==> src/rtl/bit_load_pkg.sv <==
// Shared types and defaults for the bit-load arbiter.
// Optional parity state exists only when BIT_LOAD_PARITY_EN is defined.
package bit_load_pkg;

    localparam int WORD_W_DEF = 16;
    localparam int CNT_W_DEF  = 4;

`ifdef BIT_LOAD_PARITY_EN
    typedef enum logic [1:0] {
        IDLE   = 2'd0,
        SHIFT  = 2'd1,
        PARITY = 2'd2
    } state_t;
`else
    typedef enum logic {
        IDLE  = 1'b0,
        SHIFT = 1'b1
    } state_t;
`endif

endpackage

==> src/rtl/bit_load_arbiter_rr.sv <==
// Two-way round-robin grant: the requester not served last wins a tie.
// Ports: req[1:0] requests, last = index served last, grant[1:0] one-hot.
module rr_arbiter2 (
    input  logic [1:0] req,
    input  logic       last,
    output logic [1:0] grant
);

    always_comb begin
        grant = 2'b00;
        unique case (1'b1)
            (req[0] && (!req[1] || last)): grant = 2'b01;
            (req[1] && (!req[0] || !last)): grant = 2'b10;
            default: grant = 2'b00;
        endcase
    end

endmodule

==> src/rtl/bit_load_arbiter.sv <==
// Serialises words from two requesters LSB-first into the coding queue.
// Ports: clk, rst_n (async low); req0/req1, word0/word1 in, ack0/ack1 out;
//        queue_full in; bit_output, wrreq, busy out.
// Macro BIT_LOAD_PARITY_EN appends one even-parity bit after each word.
module bit_load_arbiter
    import bit_load_pkg::*;
#(
    parameter int WORD_W = WORD_W_DEF,
    parameter int CNT_W  = CNT_W_DEF
) (
    input  logic              clk,
    input  logic              rst_n,
    input  logic              req0,
    input  logic              req1,
    input  logic [WORD_W-1:0] word0,
    input  logic [WORD_W-1:0] word1,
    output logic              ack0,
    output logic              ack1,
    input  logic              queue_full,
    output logic              bit_output,
    output logic              wrreq,
    output logic              busy
);

    localparam logic [CNT_W-1:0] LAST_IDX = CNT_W'(WORD_W - 1);

    state_t            state;
    state_t            state_d;
    logic [WORD_W-1:0] word_q;
    logic [WORD_W-1:0] word_d;
    logic [CNT_W-1:0]  index;
    logic [CNT_W-1:0]  index_d;
    logic              last;
    logic              last_d;
    logic              ack0_d;
    logic              ack1_d;
    logic              wrreq_d;
    logic              bit_d;
    logic [1:0]        grant;

    rr_arbiter2 u_rr (
        .req   ({req1, req0}),
        .last  (last),
        .grant (grant)
    );

    always_ff @(posedge clk or negedge rst_n) begin
        if (!rst_n) begin
            state      <= IDLE;
            word_q     <= '0;
            index      <= '0;
            last       <= 1'b1;
            ack0       <= 1'b0;
            ack1       <= 1'b0;
            wrreq      <= 1'b0;
            bit_output <= 1'b0;
        end else begin
            state      <= state_d;
            word_q     <= word_d;
            index      <= index_d;
            last       <= last_d;
            ack0       <= ack0_d;
            ack1       <= ack1_d;
            wrreq      <= wrreq_d;
            bit_output <= bit_d;
        end
    end

    // wrreq defaults low, so the IDLE cycle after the last write is
    // always a bubble even when a new grant happens at that edge.
    always_comb begin
        state_d = state;
        word_d  = word_q;
        index_d = index;
        last_d  = last;
        ack0_d  = 1'b0;
        ack1_d  = 1'b0;
        wrreq_d = 1'b0;
        bit_d   = bit_output;
        unique case (state)
            IDLE: begin
                if (|grant) begin
                    word_d  = grant[1] ? word1 : word0;
                    ack0_d  = grant[0];
                    ack1_d  = grant[1];
                    last_d  = grant[1];
                    index_d = '0;
                    state_d = SHIFT;
                end
            end
            SHIFT: begin
                if (!queue_full) begin
                    wrreq_d = 1'b1;
                    bit_d   = word_q[index];
                    if (index == LAST_IDX) begin
`ifdef BIT_LOAD_PARITY_EN
                        state_d = PARITY;
`else
                        state_d = IDLE;
`endif
                    end else begin
                        index_d = index + CNT_W'(1);
                    end
                end
            end
`ifdef BIT_LOAD_PARITY_EN
            PARITY: begin
                if (!queue_full) begin
                    wrreq_d = 1'b1;
                    bit_d   = ^word_q;
                    state_d = IDLE;
                end
            end
`endif
            default: state_d = IDLE;
        endcase
    end

    assign busy = (state != IDLE);

endmodule
==> config.mk <==
export PLATFORM = ihp-sg13g2
export DESIGN_NAME = bit_load_arbiter
export DESIGN_NICKNAME = d
export VERILOG_FILES = /design/src/rtl/bit_load_pkg.sv /design/src/rtl/bit_load_arbiter_rr.sv /design/src/rtl/bit_load_arbiter.sv
export SDC_FILE = /design/constraint.sdc
export NUM_CORES = 1
export LEC_CHECK = 0
export BUFFER_PORTS_ARGS = -buffer_cell sg13g2_buf_4
export CELL_PAD_IN_SITES_DETAIL_PLACEMENT = 1
export CELL_PAD_IN_SITES_GLOBAL_PLACEMENT = 1
export CORE_ASPECT_RATIO = 0.8
export CORE_UTILIZATION = 25
export CTS_BUF_LIST = sg13g2_buf_4 sg13g2_buf_8 sg13g2_buf_16
export CTS_CLUSTER_SIZE = 5
export DETAILED_ROUTE_END_ITERATION = 8
export GPL_TIMING_DRIVEN = 0
export HOLD_SLACK_MARGIN = 0.1
export MAX_ROUTING_LAYER = Metal4
export PLACE_DENSITY_LB_ADDON = 0.1
export SLEW_MARGIN = 0
export SYNTH_ARGS = -nofsm -noshare
export SYNTH_HDL_FRONTEND = slang
export SYNTH_HIERARCHICAL = 1
export SYNTH_SLANG_ARGS = --single-unit
==> constraint.sdc <==
create_clock -name clk -period 1.29 [get_ports clk]
set_input_delay 0 -clock clk [delete_from_list [all_inputs] [get_ports clk]]
set_output_delay 0 -clock clk [all_outputs]
set_load 0.05 [all_outputs]
==> ihp-sg13g2_excerpts/config.mk <==
# Excerpt of ihp-sg13g2/config.mk
# The design's config.mk overrides what is set with ?=.
export DONT_USE_CELLS += \
sg13g2_lgcp_1 \
sg13g2_sighold \
sg13g2_slgcp_1 \
sg13g2_dfrbp_2
export IO_PLACER_V ?= Metal2
export IO_PLACER_H ?= Metal3
export CORE_MARGIN ?= 17.5
export PLACE_DENSITY ?= 0.65
export MIN_ROUTING_LAYER    ?= Metal2
export MAX_ROUTING_LAYER    ?= Metal5
==> ihp-sg13g2_excerpts/tech.lef <==
# Excerpt of ihp-sg13g2/lef/sg13g2_tech.lef
LAYER Metal2
  TYPE ROUTING ;
  DIRECTION VERTICAL ;
  PITCH 0.48 ;
  WIDTH 0.20 ;
END Metal2
LAYER Metal3
  TYPE ROUTING ;
  DIRECTION HORIZONTAL ;
  PITCH 0.42 ;
  WIDTH 0.20 ;
END Metal3
LAYER Metal4
  TYPE ROUTING ;
  DIRECTION VERTICAL ;
  PITCH 0.48 ;
  WIDTH 0.20 ;
END Metal4
LAYER Metal5
  TYPE ROUTING ;
  DIRECTION HORIZONTAL ;
  PITCH 0.42 ;
  WIDTH 0.20 ;
END Metal5
# Excerpt of ihp-sg13g2/lef/sg13g2_stdcell.lef
SITE CoreSite
  CLASS CORE ;
  SIZE 0.48 BY 3.78 ;
END CoreSite
==> ihp-sg13g2_excerpts/setRC.tcl <==
# Excerpt of ihp-sg13g2/setRC.tcl
# kohm/um and pF/um, for estimates until the routed wires are extracted.
set_layer_rc -layer Metal2 -resistance 2.53519E-03 -capacitance 1.69121E-04
set_layer_rc -layer Metal3 -resistance 1.54329E-03 -capacitance 1.82832E-04
set_layer_rc -layer Metal4 -resistance 6.31424E-04 -capacitance 1.66454E-04
set_layer_rc -layer Metal5 -resistance 6.84051E-04 -capacitance 8.57431E-05
set_wire_rc -signal -resistance 2.07259E-03 -capacitance 1.73072E-04
set_wire_rc -clock -resistance 2.48603E-03 -capacitance 1.44812E-04
==> ihp-sg13g2_excerpts/cells.lib <==
/* Parts of the Liberty data used for synthesis and timing (excerpt, values as in the source).
   Cells: for some kinds of gate, the type with the most total area after synthesis of run 1. Some
   cells of the worst setup path after synthesis of run 1 are included. Delay tables are given for
   some arcs of that path, cut to the rows and columns near its slews and loads. Further tables are
   examples, with their first few index points only. Other cells, attributes and tables are omitted.
   */
/* ihp-sg13g2/lib/sg13g2_stdcell_typ_1p20V_25C.lib */
library (sg13g2_stdcell_typ_1p20V_25C) {
  delay_model : table_lookup;
  capacitive_load_unit (1,pf);
  leakage_power_unit : "1pW";
  time_unit : "1ns";
  voltage_unit : "1V";
  input_threshold_pct_fall : 50;
  input_threshold_pct_rise : 50;
  nom_temperature : 25;
  nom_voltage : 1.2;
  output_threshold_pct_fall : 50;
  output_threshold_pct_rise : 50;
  slew_lower_threshold_pct_fall : 20;
  slew_lower_threshold_pct_rise : 20;
  slew_upper_threshold_pct_fall : 80;
  slew_upper_threshold_pct_rise : 80;
  operating_conditions (sg13g2_stdcell_typ_1p20V_25C) {
    process : 1;
    temperature : 25;
    voltage : 1.2;
  }
  lu_table_template (TIMING_DELAY_7x7ds1) {
    variable_1 : input_net_transition;
    variable_2 : total_output_net_capacitance;
  }
  power_lut_template (passive_POWER_7x1ds1) {
    variable_1 : input_transition_time;
  }
  cell (sg13g2_a21oi_1) {
    area : 9.072;
    cell_leakage_power : 114.477;
    pin (Y) {
      direction : "output";
      function : "!((A1*A2)+B1)";
    }
    pin (A1) {
      direction : "input";
      capacitance : 0.00301392;
    }
    pin (A2) {
      direction : "input";
      capacitance : 0.00304949;
    }
    pin (B1) {
      direction : "input";
      capacitance : 0.00287829;
    }
  }
  cell (sg13g2_and2_1) {
    area : 9.072;
    pin (X) {
      direction : "output";
      function : "(A*B)";
      timing () {
        related_pin : "B";
        timing_sense : positive_unate;
        timing_type : combinational;
        cell_rise (TIMING_DELAY_7x7ds1) {
          index_1 ("0.0186, 0.0966, 0.174");
          index_2 ("0.001, 0.0234, 0.039");
          values ( \
            "0.0708644, 0.139707, 0.183297", \
            "0.101782, 0.171414, 0.21506", \
            "0.12286, 0.19369, 0.237393" \
          );
        }
      }
    }
    pin (A) {
      direction : "input";
      capacitance : 0.00254256;
    }
    pin (B) {
      direction : "input";
      capacitance : 0.00253612;
    }
  }
  cell (sg13g2_dfrbpq_1) {
    area : 48.9888;
    cell_leakage_power : 510.516;
    pin (Q) {
      direction : "output";
      function : "IQ";
      timing () {
        related_pin : "CLK";
        timing_sense : non_unate;
        timing_type : rising_edge;
        cell_rise (TIMING_DELAY_7x7ds1) {
          index_1 ("0.0186, 0.0966");
          index_2 ("0.0648, 0.108, 0.18");
          values ( \
            "0.336742, 0.456284, 0.655461", \
            "0.374646, 0.494267, 0.693571" \
          );
        }
      }
    }
    pin (CLK) {
      direction : "input";
      capacitance : 0.00276968;
      internal_power () {
        rise_power (passive_POWER_7x1ds1) {
          index_1 ("0.0186, 0.0966, 0.174");
          values ( \
            "0.0110468, 0.0106605, 0.0106869" \
          );
        }
      }
    }
    pin (D) {
      direction : "input";
      capacitance : 0.00141962;
    }
    pin (RESET_B) {
      direction : "input";
      capacitance : 0.00508666;
    }
    ff (IQ,IQN) {
      clear : "RESET_B'";
      clocked_on : "CLK";
      next_state : "D";
    }
  }
  cell (sg13g2_nand2_1) {
    area : 7.2576;
    cell_leakage_power : 81.2456;
    pin (Y) {
      direction : "output";
      function : "!(A*B)";
    }
    pin (A) {
      direction : "input";
      capacitance : 0.00288593;
    }
    pin (B) {
      direction : "input";
      capacitance : 0.00297812;
    }
  }
  cell (sg13g2_nand3_1) {
    area : 9.072;
    pin (Y) {
      direction : "output";
      function : "!(A*B*C)";
      timing () {
        related_pin : "C";
        timing_sense : negative_unate;
        timing_type : combinational;
        cell_fall (TIMING_DELAY_7x7ds1) {
          index_1 ("0.0186, 0.0966");
          index_2 ("0.001, 0.0234");
          values ( \
            "0.0571511, 0.192513", \
            "0.0828929, 0.223763" \
          );
        }
      }
    }
    pin (A) {
      direction : "input";
      capacitance : 0.00287977;
    }
    pin (B) {
      direction : "input";
      capacitance : 0.00300949;
    }
    pin (C) {
      direction : "input";
      capacitance : 0.00297917;
    }
  }
  cell (sg13g2_nor2b_1) {
    area : 9.072;
    cell_leakage_power : 130.258;
    pin (Y) {
      direction : "output";
      function : "!(A+!B_N)";
    }
    pin (A) {
      direction : "input";
      capacitance : 0.00292348;
    }
    pin (B_N) {
      direction : "input";
      capacitance : 0.00226593;
    }
  }
  cell (sg13g2_nor2b_2) {
    area : 12.7008;
    pin (Y) {
      direction : "output";
      function : "!(A+!B_N)";
      timing () {
        related_pin : "B_N";
        timing_sense : positive_unate;
        timing_type : combinational;
        cell_rise (TIMING_DELAY_7x7ds1) {
          index_1 ("0.0966, 0.174, 0.3294");
          index_2 ("0.001, 0.0468");
          values ( \
            "0.116584, 0.252127", \
            "0.14183, 0.278166", \
            "0.178896, 0.316831" \
          );
        }
      }
    }
    pin (A) {
      direction : "input";
      capacitance : 0.00567165;
    }
    pin (B_N) {
      direction : "input";
      capacitance : 0.00268047;
    }
  }
  cell (sg13g2_o21ai_1) {
    area : 9.072;
    cell_leakage_power : 126.64;
    pin (Y) {
      direction : "output";
      function : "!((A1+A2)*B1)";
      timing () {
        related_pin : "A2";
        timing_sense : negative_unate;
        timing_type : combinational;
        cell_rise (TIMING_DELAY_7x7ds1) {
          index_1 ("0.0966, 0.174");
          index_2 ("0.001, 0.0234");
          values ( \
            "0.0878974, 0.251992", \
            "0.108542, 0.286795" \
          );
        }
      }
    }
    pin (A1) {
      direction : "input";
      capacitance : 0.00337155;
    }
    pin (A2) {
      direction : "input";
      capacitance : 0.0033406;
    }
    pin (B1) {
      direction : "input";
      capacitance : 0.00320963;
    }
  }
}
The excerpt's cells in the synthesized netlist of run 1
{ "synth_cells_by_type": {"columns": ["lib_cell", "n", "total_area_um2"], "rows": [
  ["dfrbpq_1", 26, 1273.7],
  ["o21ai_1", 20, 181.4],
  ["nand2_1", 24, 174.2],
  ["nor2b_1", 18, 163.3],
  ["a21oi_1", 17, 154.2],
  ["nand3_1", 6, 54.4],
  ["and2_1", 4, 36.3],
  ["nor2b_2", 1, 12.7],
  ["other types (13)", 43, 500.8],
  ["total", 159, 2551.0]
]} }

Slew, load and delay along the worst setup path after synthesis of run 1
No wires, ideal clock.
{ "synth_launch": {"kind": "reg2reg", "launch_clk_at_ns": 0.0000} }
{ "synth_arcs": {"columns": ["lib_cell", "arc", "edge_in_out", "input_transition_ns", "output_load_pF", "cell_delay_ns"], "rows": [
  ["dfrbpq_1", "CLK to Q", "rise to rise", 0.0000, 0.0682, 0.3372],
  ["nor2b_2", "B_N to Y", "rise to rise", 0.2828, 0.0182, 0.2193],
  ["nand3_1", "C to Y", "rise to fall", 0.0959, 0.0089, 0.1324],
  ["o21ai_1", "A2 to Y", "fall to rise", 0.1074, 0.0026, 0.1026],
  ["and2_1", "B to X", "rise to rise", 0.0756, 0.0014, 0.0947]
]} }
{ "synth_capture": {"arrival_ns": 0.8862, "required_ns": 1.1738, "slack_ns": 0.2876} }

==> impl_metrics.toml, run 1 <==
[run_status]
status = "finished clean"

[routing]
routed_wl_mm = 6.77
dr_wl_metal3_mm = 3.09
metal4_length_um = 42
vias_per_cell = 5.47
wl_metal2_mm = 3.64
routedWlPerCell_um = 26.8
vias = 1383
drtIter0Drc = 31
ant_nets = 0
dr.pass1.iters = 3
highest_layer = "Metal4"
drc = 0

[final_layout]
post-route-util_pct = 40.1
seq_area_sq_um = 1280
syn_to_final_growth_pct = 53.5
drive_above_1_share_pct = 24.9
antenna_cells = 0
multiInputGateArea_sq_um = 1100
finalNetCount = 290
fillers = 688

[setup_path]
cp-start-kind = "flip-flop"
crit_type = "reg -> reg"
required_ps = 1350
crit_path_end_kind = "flip-flop"
arrival_ps = 1270
crit_fanout = 8

[pwr]
ir_drop_mv = 4.95
power.density_nw_per_um2 = 786
p_leak_nw = 376

[placement]
portBuffers = 41
place.gp.congestion = 0.622
post-place-ws_ps = -215
hpwl_mm = 5.22

[cts]
post-cts-setup-buffers = 0
cts_buffers = 5
clock_path_buffers = 2
root_buffer = "buf_4"
clk_latency_ps = 190
h-tree-depth = 2
clk_pin_slew_worst_paths_ps = 50
cts_tree = "built"
clock_sinks = 26

[global_routing]
overflow = 0
grt.total_usage_pct = 7.24
first_global_vias = 1653
grt_max_degree = 9
grt_pass1_wl_mm = 10.8
grt_antenna_before_repair = 0

[sta]
setup_ws_ps = 83.0
setup_viol = 0
skew_ps = 4.36
rsz0062_at_grt = "yes"
holdWs_ps = 95.6
tns_ps = 0
hold_viol = 0
min_period_ps = 1210
fin_crit_sh_pct = 93.6
drv_slew = 0
drv_fanout = 0
worstMarginPinSlew_ps = 244
fmax_mhz = 829
max_slew_margin_pct = 90.3

[yosys]
synth_cell_type_count = 21
syn_area_sq_um = 2550
yosys.area.top_type = "dfrbpq_1"
syn_inst = 159
yosys.area.top_type_share_pct = 49.9
synth.avg_cell_area_sq_um = 16.0
ys_seq_area_share_pct = 49.9
ys_seq_elements = 26
synth_top_flop_cell = "dfrbpq_1"
syn_nets = 196
synth.area.top_cells = "dfrbpq_1 (50%), o21ai_1 (7.1%), nand2_1 (6.8%)"
yosys_warnings = 4

[job]
max_cap_violations = 0

[die]
io_pins = 42
die_h_um = 125
die_x_um = 148
start_util_pct = 26.1
rows = 23
tap_cells = 0
die-area_sq_um = 18500
core-area_sq_um = 9770

[worst_hold_path]
hold_path_class = "in -> reg"
kinds of logic (layout without fill, tap and decap cells):
group | count (synthesis) | after routing | share of synthesized area (%)
and+or+nand+nor | 75 | 75 | 25.5
AOI/OAI and AO/OA | 38 | 38 | 13.7
DFF | 26 | 26 | 49.9
buffers and inverters | 17 | 111 | 7.33
muxes | 2 | 2 | 2.99
xor gates and xnor gates | 1 | 1 | 0.569
per-stage QoR:
step	cells	total power, W	cell area (sq um)
after detailed placement	213	0.00268	3240
after global placement	200	0.00261	3150
after CTS	253	0.00309	3880
final	253	0.00308	3920
after floorplan	159	0.00232	2550
after global routing	253	0.00326	3920
layout make-up:
cell class | count | area share [%]
sequential | 26 | 32.6
timing repair buffer | 87 | 32.2
multi-input combinational | 116 | 28.1
buffer | 10 | 4.03
clock buffer | 5 | 1.85
inverter | 7 | 0.973
clock inverter | 2 | 0.278
routing by layer:
| layer | up-vias | global-route usage, % |
|---|---|---|
| Metal1 | 748 | - |
| Metal2 | 630 | 12.8 |
| Metal3 | 5 | 8.50 |
| Metal4 | 0 | 0 |
| Metal5 | - | - |
state kept, by name (all words and copies together) (netlist names):
name	cells
word_q	16
index	4
busy	1
bit_output	1
ack1	1
last	1
wrreq	1
ack0	1
path summary, 6_finish.rpt:
kind                            slack, ps  cells after the start  startpoint         end
worst min register to register        290                      2   word_q[0]   word_q[0]
worst max-delay path                   80                     11        last   word_q[1]
worst min-delay path                  100                      4   word0[11]  word_q[11]
max in group asynchronous             780                      3       rst_n  word_q[12]
worst max register to register         80                     11        last   word_q[1]
min in group asynchronous             200                      2       rst_n   word_q[9]
cells in the mapped netlist, types with 3 or more instances:
cell type,instances
and2_1,4
nand2b_1,8
dfrbpq_1,26
a21oi_1,17
or2_1,4
inv_1,7
o21ai_1,20
nand4_1,7
nand2_1,24
buf_1,3
buf_8,4
nor2b_1,18
nand3_1,6
repair_timing:
| action | 4_1_cts | 5_1_grt |
|---|---|---|
| gates resized for setup | 6 | 8 |
| hold buffers | 33 | 0 |
| pin swaps | 1 | 0 |
| setup endpoints to repair | 14 | 12 |
| hold endpoints to repair | 21 | 0 |
cell usage in the layout (no fill, tap or decap), types with 5 or more instances in the layout:
master	synthesis	layout
nand3_1	6	6
o21ai_1	20	20
nand4_1	7	7
inv_1	7	9
a21oi_1	17	16
nand2b_1	8	8
buf_4	1	50
nor2b_1	18	18
buf_8	4	5
buf_1	3	10
nand2_1	24	23
dlygate4sd3_1	0	33
dfrbpq_1	26	25
report_power, final:
part | internal (W) | switching, W | total, W
Combinational | 0.000549 | 0.000494 | 0.00104
Clock | 0.000148 | 0.000177 | 0.000325
Sequential | 0.00155 | 0.000159 | 0.00171
worst max-delay path, stage by stage, from the launching register on:
cell and delay [ps]:
dfrbpq_2 190, inv_1 50, nand2b_1 80, and2_1 80, or2_1 120, nand2_1 70
buf_8 80, buf_4 110, buf_8 80, buf_4 110, nand2_1 60, o21ai_1 40
No activity file was read; power rests on OpenSTA's default activity.
==> inputs of run 2 (changes only) <==
--- a/config.mk
+++ b/config.mk
@@ -17,6 +17,7 @@
 export HOLD_SLACK_MARGIN = 0.1
 export MAX_ROUTING_LAYER = Metal4
 export PLACE_DENSITY_LB_ADDON = 0.1
+export REMOVE_ABC_BUFFERS = 1
 export SLEW_MARGIN = 0
 export SYNTH_ARGS = -nofsm -noshare
 export SYNTH_HDL_FRONTEND = slang
==> run 2 against run 1 <==
Final cell count unchanged. Die area unchanged. Via count decreased by 3.2%. Clock power about the same. Sequential cell count unchanged. Global-route usage decreased by 1.0 points. Final area decreased by 2.5%. Sequential power decreased by 2%. Register-to-register slack improved by 30 ps. Critical path type is now in -> reg.
==> impl_metrics.toml, run 2 (synthesis gave the netlist of run 1 again) <==
[cts]
cts_tree = "built"
cts_buffers = 5
clock_path_buffers = 2
clk_latency_ps = 200
clock_sinks = 26
h-tree-depth = 2
root_buffer = "buf_4"
clk_pin_slew_worst_paths_ps = 50

[global_routing]
first_global_vias = 1581
grt_antenna_before_repair = 0
grt_pass1_wl_mm = 9.58
grt.total_usage_pct = 6.24
grt_max_degree = 9
overflow = 0

[final_layout]
final_common_cell = "buf_4"
finalNetCount = 290
fin_area_sq_um = 3820
max_flop_register = "word_q"
antenna_cells = 0
largest_reg_flops = 16
finalNonFillerCells = 253
syn_to_final_growth_pct = 49.7
post-route-util_pct = 39.1
mostFrequentLayoutCells = "buf_4 (48), dlygate4sd3_1 (34), dfrbpq_1 (26)"
reg_top3 = "word_q (16), index (4)"
drive_above_1_share_pct = 21.3

[placement]
portBuffers = 41
place_area_sq_um = 3140
hpwl_mm = 4.60
place.gp.congestion = 0.622
dp_cells = 210

[pwr]
swShare_pct = 26.4
p_leak_nw = 381
combPwrFrac_pct = 33.1
p_seq_share_pct = 56.0
ir_drop_mv = 6.19
p_int_w = 0.00219
switchingPower_w = 0.000785
power.density_nw_per_um2 = 779
clkPwrFrac_pct = 10.9

[setup_path]
crit_fanout = 8
cp-start-kind = "primary input"
crit_path_end_kind = "flip-flop"
arrival_ps = 1260
crit_type = "in -> reg"
required_ps = 1360

[routing]
routed_wl_mm = 5.90
ant_nets = 0
dr.pass1.iters = 3
drc = 0
drtIter0Drc = 45
routedWlPerCell_um = 23.3
vias_per_cell = 5.29
vias = 1339

[worst_hold_path]
hold_path_class = "in -> reg"

[die]
core-area_sq_um = 9770
rows = 23
die_h_um = 125
start_util_pct = 26.1
tap_cells = 0
die_x_um = 148
die-area_sq_um = 18500
io_pins = 42

[sta]
tns_ps = 0
hold_viol = 0
fmax_mhz = 836
worstMarginPinSlew_ps = 246
setup_viol = 0
drv_slew = 0
max_slew_margin_pct = 90.2
skew_ps = 4.83
min_period_ps = 1200
drv_fanout = 0
fin_crit_sh_pct = 92.8

[run_status]
status = "finished clean"

[job]
max_cap_violations = 0
run 2: cell count changes in the layout (fill, tap and decap cells not counted), sizes merged:
cell	before	now
dlygate4sd3	33	34
buf	69	68
run 2: timing repair:
| item | 4_1_cts | 5_1_grt |
|---|---|---|
| hold buffers | 34 | 0 |
| setup buffers | 0 | 2 |
| endpoints found under the setup margin | 5 | 15 |
| resized for setup | 4 | 5 |
| hold endpoints to repair | 21 | 0 |
| pin swaps | 0 | 0 |
run 2: metrics by stage:
step,hold WS (ps),setup WS (ps),total power (W)
4_1_cts,119,3.87,0.00299
3_5_place_dp,192,-118,0.00259
6_report,127,93.5,0.00298
2_1_floorplan,75.2,-595,0.00225
5_1_grt,139,-7.48,0.00316
3_3_place_gp,193,-1240,0.00252
run 2: worst paths after layout:
| check | to | cells after the start | from | slack, ps |
|---|---|---|---|---|
| min reg2reg | word_q[8] | 2 | word_q[8] | 290 |
| max in group asynchronous | word_q[3] | 3 | rst_n | 760 |
| min | ack0 | 4 | req1 | 130 |
| max reg2reg | word_q[4] | 10 | last | 110 |
| max | word_q[4] | 11 | req0 | 90 |
| min in group asynchronous | wrreq | 2 | rst_n | 140 |
run 2: routing by layer:
metal	share of wire [%]	GRT usage, %	vias to the layer above	routed length [um]
Metal1	-	-	749	-
Metal2	59	11.7	586	3480
Metal3	41	6.80	4	2410
Metal4	0.32	0	0	19
Metal5	0	-	-	0
run 2: cell type report:
type,instances,area [sq um]
clock buffer,5,72.6
multi-input combinational,116,1090
sequential,26,1270
fill,684,5950
inverter,7,38.1
timing repair buffer,97,1330
clock inverter,2,10.9
run 2: power by group through the flow:
stage               logic, W  clock network [W]  registers (W)
CTS                 0.000981           0.000340        0.00167
global route         0.00110           0.000359        0.00170
global placement    0.000768                  0        0.00175
detailed placement  0.000906                  0        0.00168
floorplan           0.000490                  0        0.00176
finish              0.000985           0.000324        0.00167
run 2: worst max-delay path, cell delays in order:
cell and delay [ps]:
dlygate4sd3_1 360, buf_4 90, a21oi_1 90, buf_2 100, or2_1 120, nand2_1 60, buf_2 110, buf_4 120
buf_4 110, nand2_1 70, o21ai_1 40
==> inputs of run 3 (changes only) <==
==> constraint.sdc (replaced) <==
create_clock -name clk -period 1.29 [get_ports clk]
set_input_delay 0.129 -clock clk [delete_from_list [all_inputs] [get_ports clk]]
set_output_delay 0.129 -clock clk [all_outputs]
set_load 0.05 [all_outputs]
==> run 3 against run 2 <==
Routed wire length decreased by 4.6%. Fmax decreased by 1.6%. Final area decreased by 15%. Clock skew increased by 0.60 ps. Sequential share of layout area increased by 5.8 points.
==> impl_metrics.toml, run 3 (synthesis gave the netlist of run 1 again) <==
[global_routing]
grt.total_usage_pct = 5.91
first_global_vias = 1441
overflow = 0
grt_antenna_before_repair = 0
grt_pass1_wl_mm = 8.89
grt_max_degree = 9

[routing]
wl_metal2_mm = 3.29
drc = 0
dr_wl_metal3_mm = 2.33
metal4_length_um = 19
dr.pass1.iters = 4
vias_per_cell = 5.56
vias = 1217
drtIter0Drc = 52
routedWlPerCell_um = 25.7
ant_nets = 0
routed_wl_mm = 5.64

[sta]
drv_fanout = 0
fmax_mhz = 822
setup_ws_ps = 74.2
fin_crit_sh_pct = 94.3
worstMarginPinSlew_ps = 256
drv_slew = 0
tns_ps = 0
hold_viol = 0
min_period_ps = 1220
setup_viol = 0
max_slew_margin_pct = 89.8
holdWs_ps = 118
skew_ps = 5.44

[die]
start_util_pct = 26.1
die_x_um = 148
core-area_sq_um = 9770
die-area_sq_um = 18500
io_pins = 42
die_h_um = 125
tap_cells = 0
rows = 23

[setup_path]
required_ps = 1360
r2r_slack_ps = 70
rr_worst_depth = 10
cpMostUsedCell = "buf_2"
timing.rr.end = "word_q[4]"
cp_cell_sequence = "inv_1, a21oi_1, buf_2, or2_1, nand2_1, buf_2, buf_2, buf_4, nand2_1, o21ai_1"
crit_path_end_kind = "flip-flop"
crit_fanout = 8
r2r_start = "last"
cpMaxStageDelayCell = "dfrbpq_1"
max_stage_delay_ps = 190
cp-start-kind = "flip-flop"
crit_type = "reg -> reg"
arrival_ps = 1280

[cts]
hold_buffers = 0
cts_tree = "built"
clk_pin_slew_worst_paths_ps = 50
clk_latency_ps = 200
cts_buffers = 5
h-tree-depth = 2
clock_path_buffers = 2
root_buffer = "buf_4"
clock_sinks = 26

[pwr]
swShare_pct = 26.7
combPwrFrac_pct = 31.3
p_int_w = 0.00213
ir_drop_mv = 8.36
p_seq_share_pct = 57.4
clkPwrFrac_pct = 11.3
p_leak_nw = 407
switchingPower_w = 0.000776
power.density_nw_per_um2 = 892

[final_layout]
mostFrequentLayoutCells = "buf_4 (47), dfrbpq_1 (26), nand2_1 (24)"
finalNonFillerCells = 219
post-route-util_pct = 33.3
finalNetCount = 256
max_flop_register = "word_q"
reg_top3 = "word_q (16), index (4)"
largest_reg_flops = 16
drive_above_1_share_pct = 23.7
final_common_cell = "buf_4"
syn_to_final_growth_pct = 27.6
antenna_cells = 0

[placement]
post-place-ws_ps = -118
portBuffers = 41
hpwl_mm = 4.60
place.gp.congestion = 0.622
dp_cells = 210

[run_status]
status = "finished clean"

[worst_hold_path]
holdPathEnd = "wrreq"
whs_path_depth = 2
min_from = "queue_full"
hold_path_class = "in -> reg"

[job]
max_cap_violations = 0
==> run 3: final cells by class <==
type,instances,area (sq um)
Clock inverter,2,10.9
Multi-Input combinational cell,116,1090
Fill cell,714,6510
Sequential cell,26,1270
Timing Repair Buffer,63,769
Inverter,7,38.1
Clock buffer,5,72.6
==> run 3: critical path: cells and delay by family (launching register included) <==
family / cells / cell delay [ps]
AND/OR/NAND/NOR: 3 / 250
flip-flops: 1 / 190
AO/OA/AOI/OAI: 2 / 130
buffers and inverters: 5 / 520
==> run 3: worst max-delay path by stage <==
| stage | cells past startpoint | from | to | slack, ps |
|---|---|---|---|---|
| after global placement | 6 | req1 | word_q[13] | -1260 |
| after global routing | 8 | last | word_q[3] | -40 |
| final | 10 | last | word_q[4] | 70 |
| after CTS | 9 | last | word_q[3] | 30 |
| after floorplan | 5 | last | word_q[0] | -590 |
| after detailed placement | 10 | last | word_q[3] | -120 |
==> run 3: metal layers <==
metal,share of wire (%),GRT usage (%)
Metal2,58,10.9
Metal4,0.34,0
Metal5,0,-
Metal3,41,6.61
==> run 3: timing repair <==
| action | CTS | global route |
|---|---|---|
| setup buffers | 0 | 2 |
| gates resized for setup | 4 | 2 |
| setup endpoints to repair | 5 | 13 |
==> run 3: per-stage QoR <==
step	total power [W]	area, sq um
after floorplan	0.00225	2400
after global placement	0.00252	3000
after detailed placement	0.00259	3140
after CTS	0.00292	3230
after global routing	0.00308	3260
final	0.00290	3260
==> run 3: power by group through the flow <==
stage | Clock (W) | Combinational, W | Sequential, W
final | 0.000327 | 0.000910 | 0.00167
after global routing | 0.000359 | 0.00102 | 0.00170
after CTS | 0.000340 | 0.000912 | 0.00167
after detailed placement | 0 | 0.000906 | 0.00168
after global placement | 0 | 0.000768 | 0.00175
after floorplan | 0 | 0.000490 | 0.00176
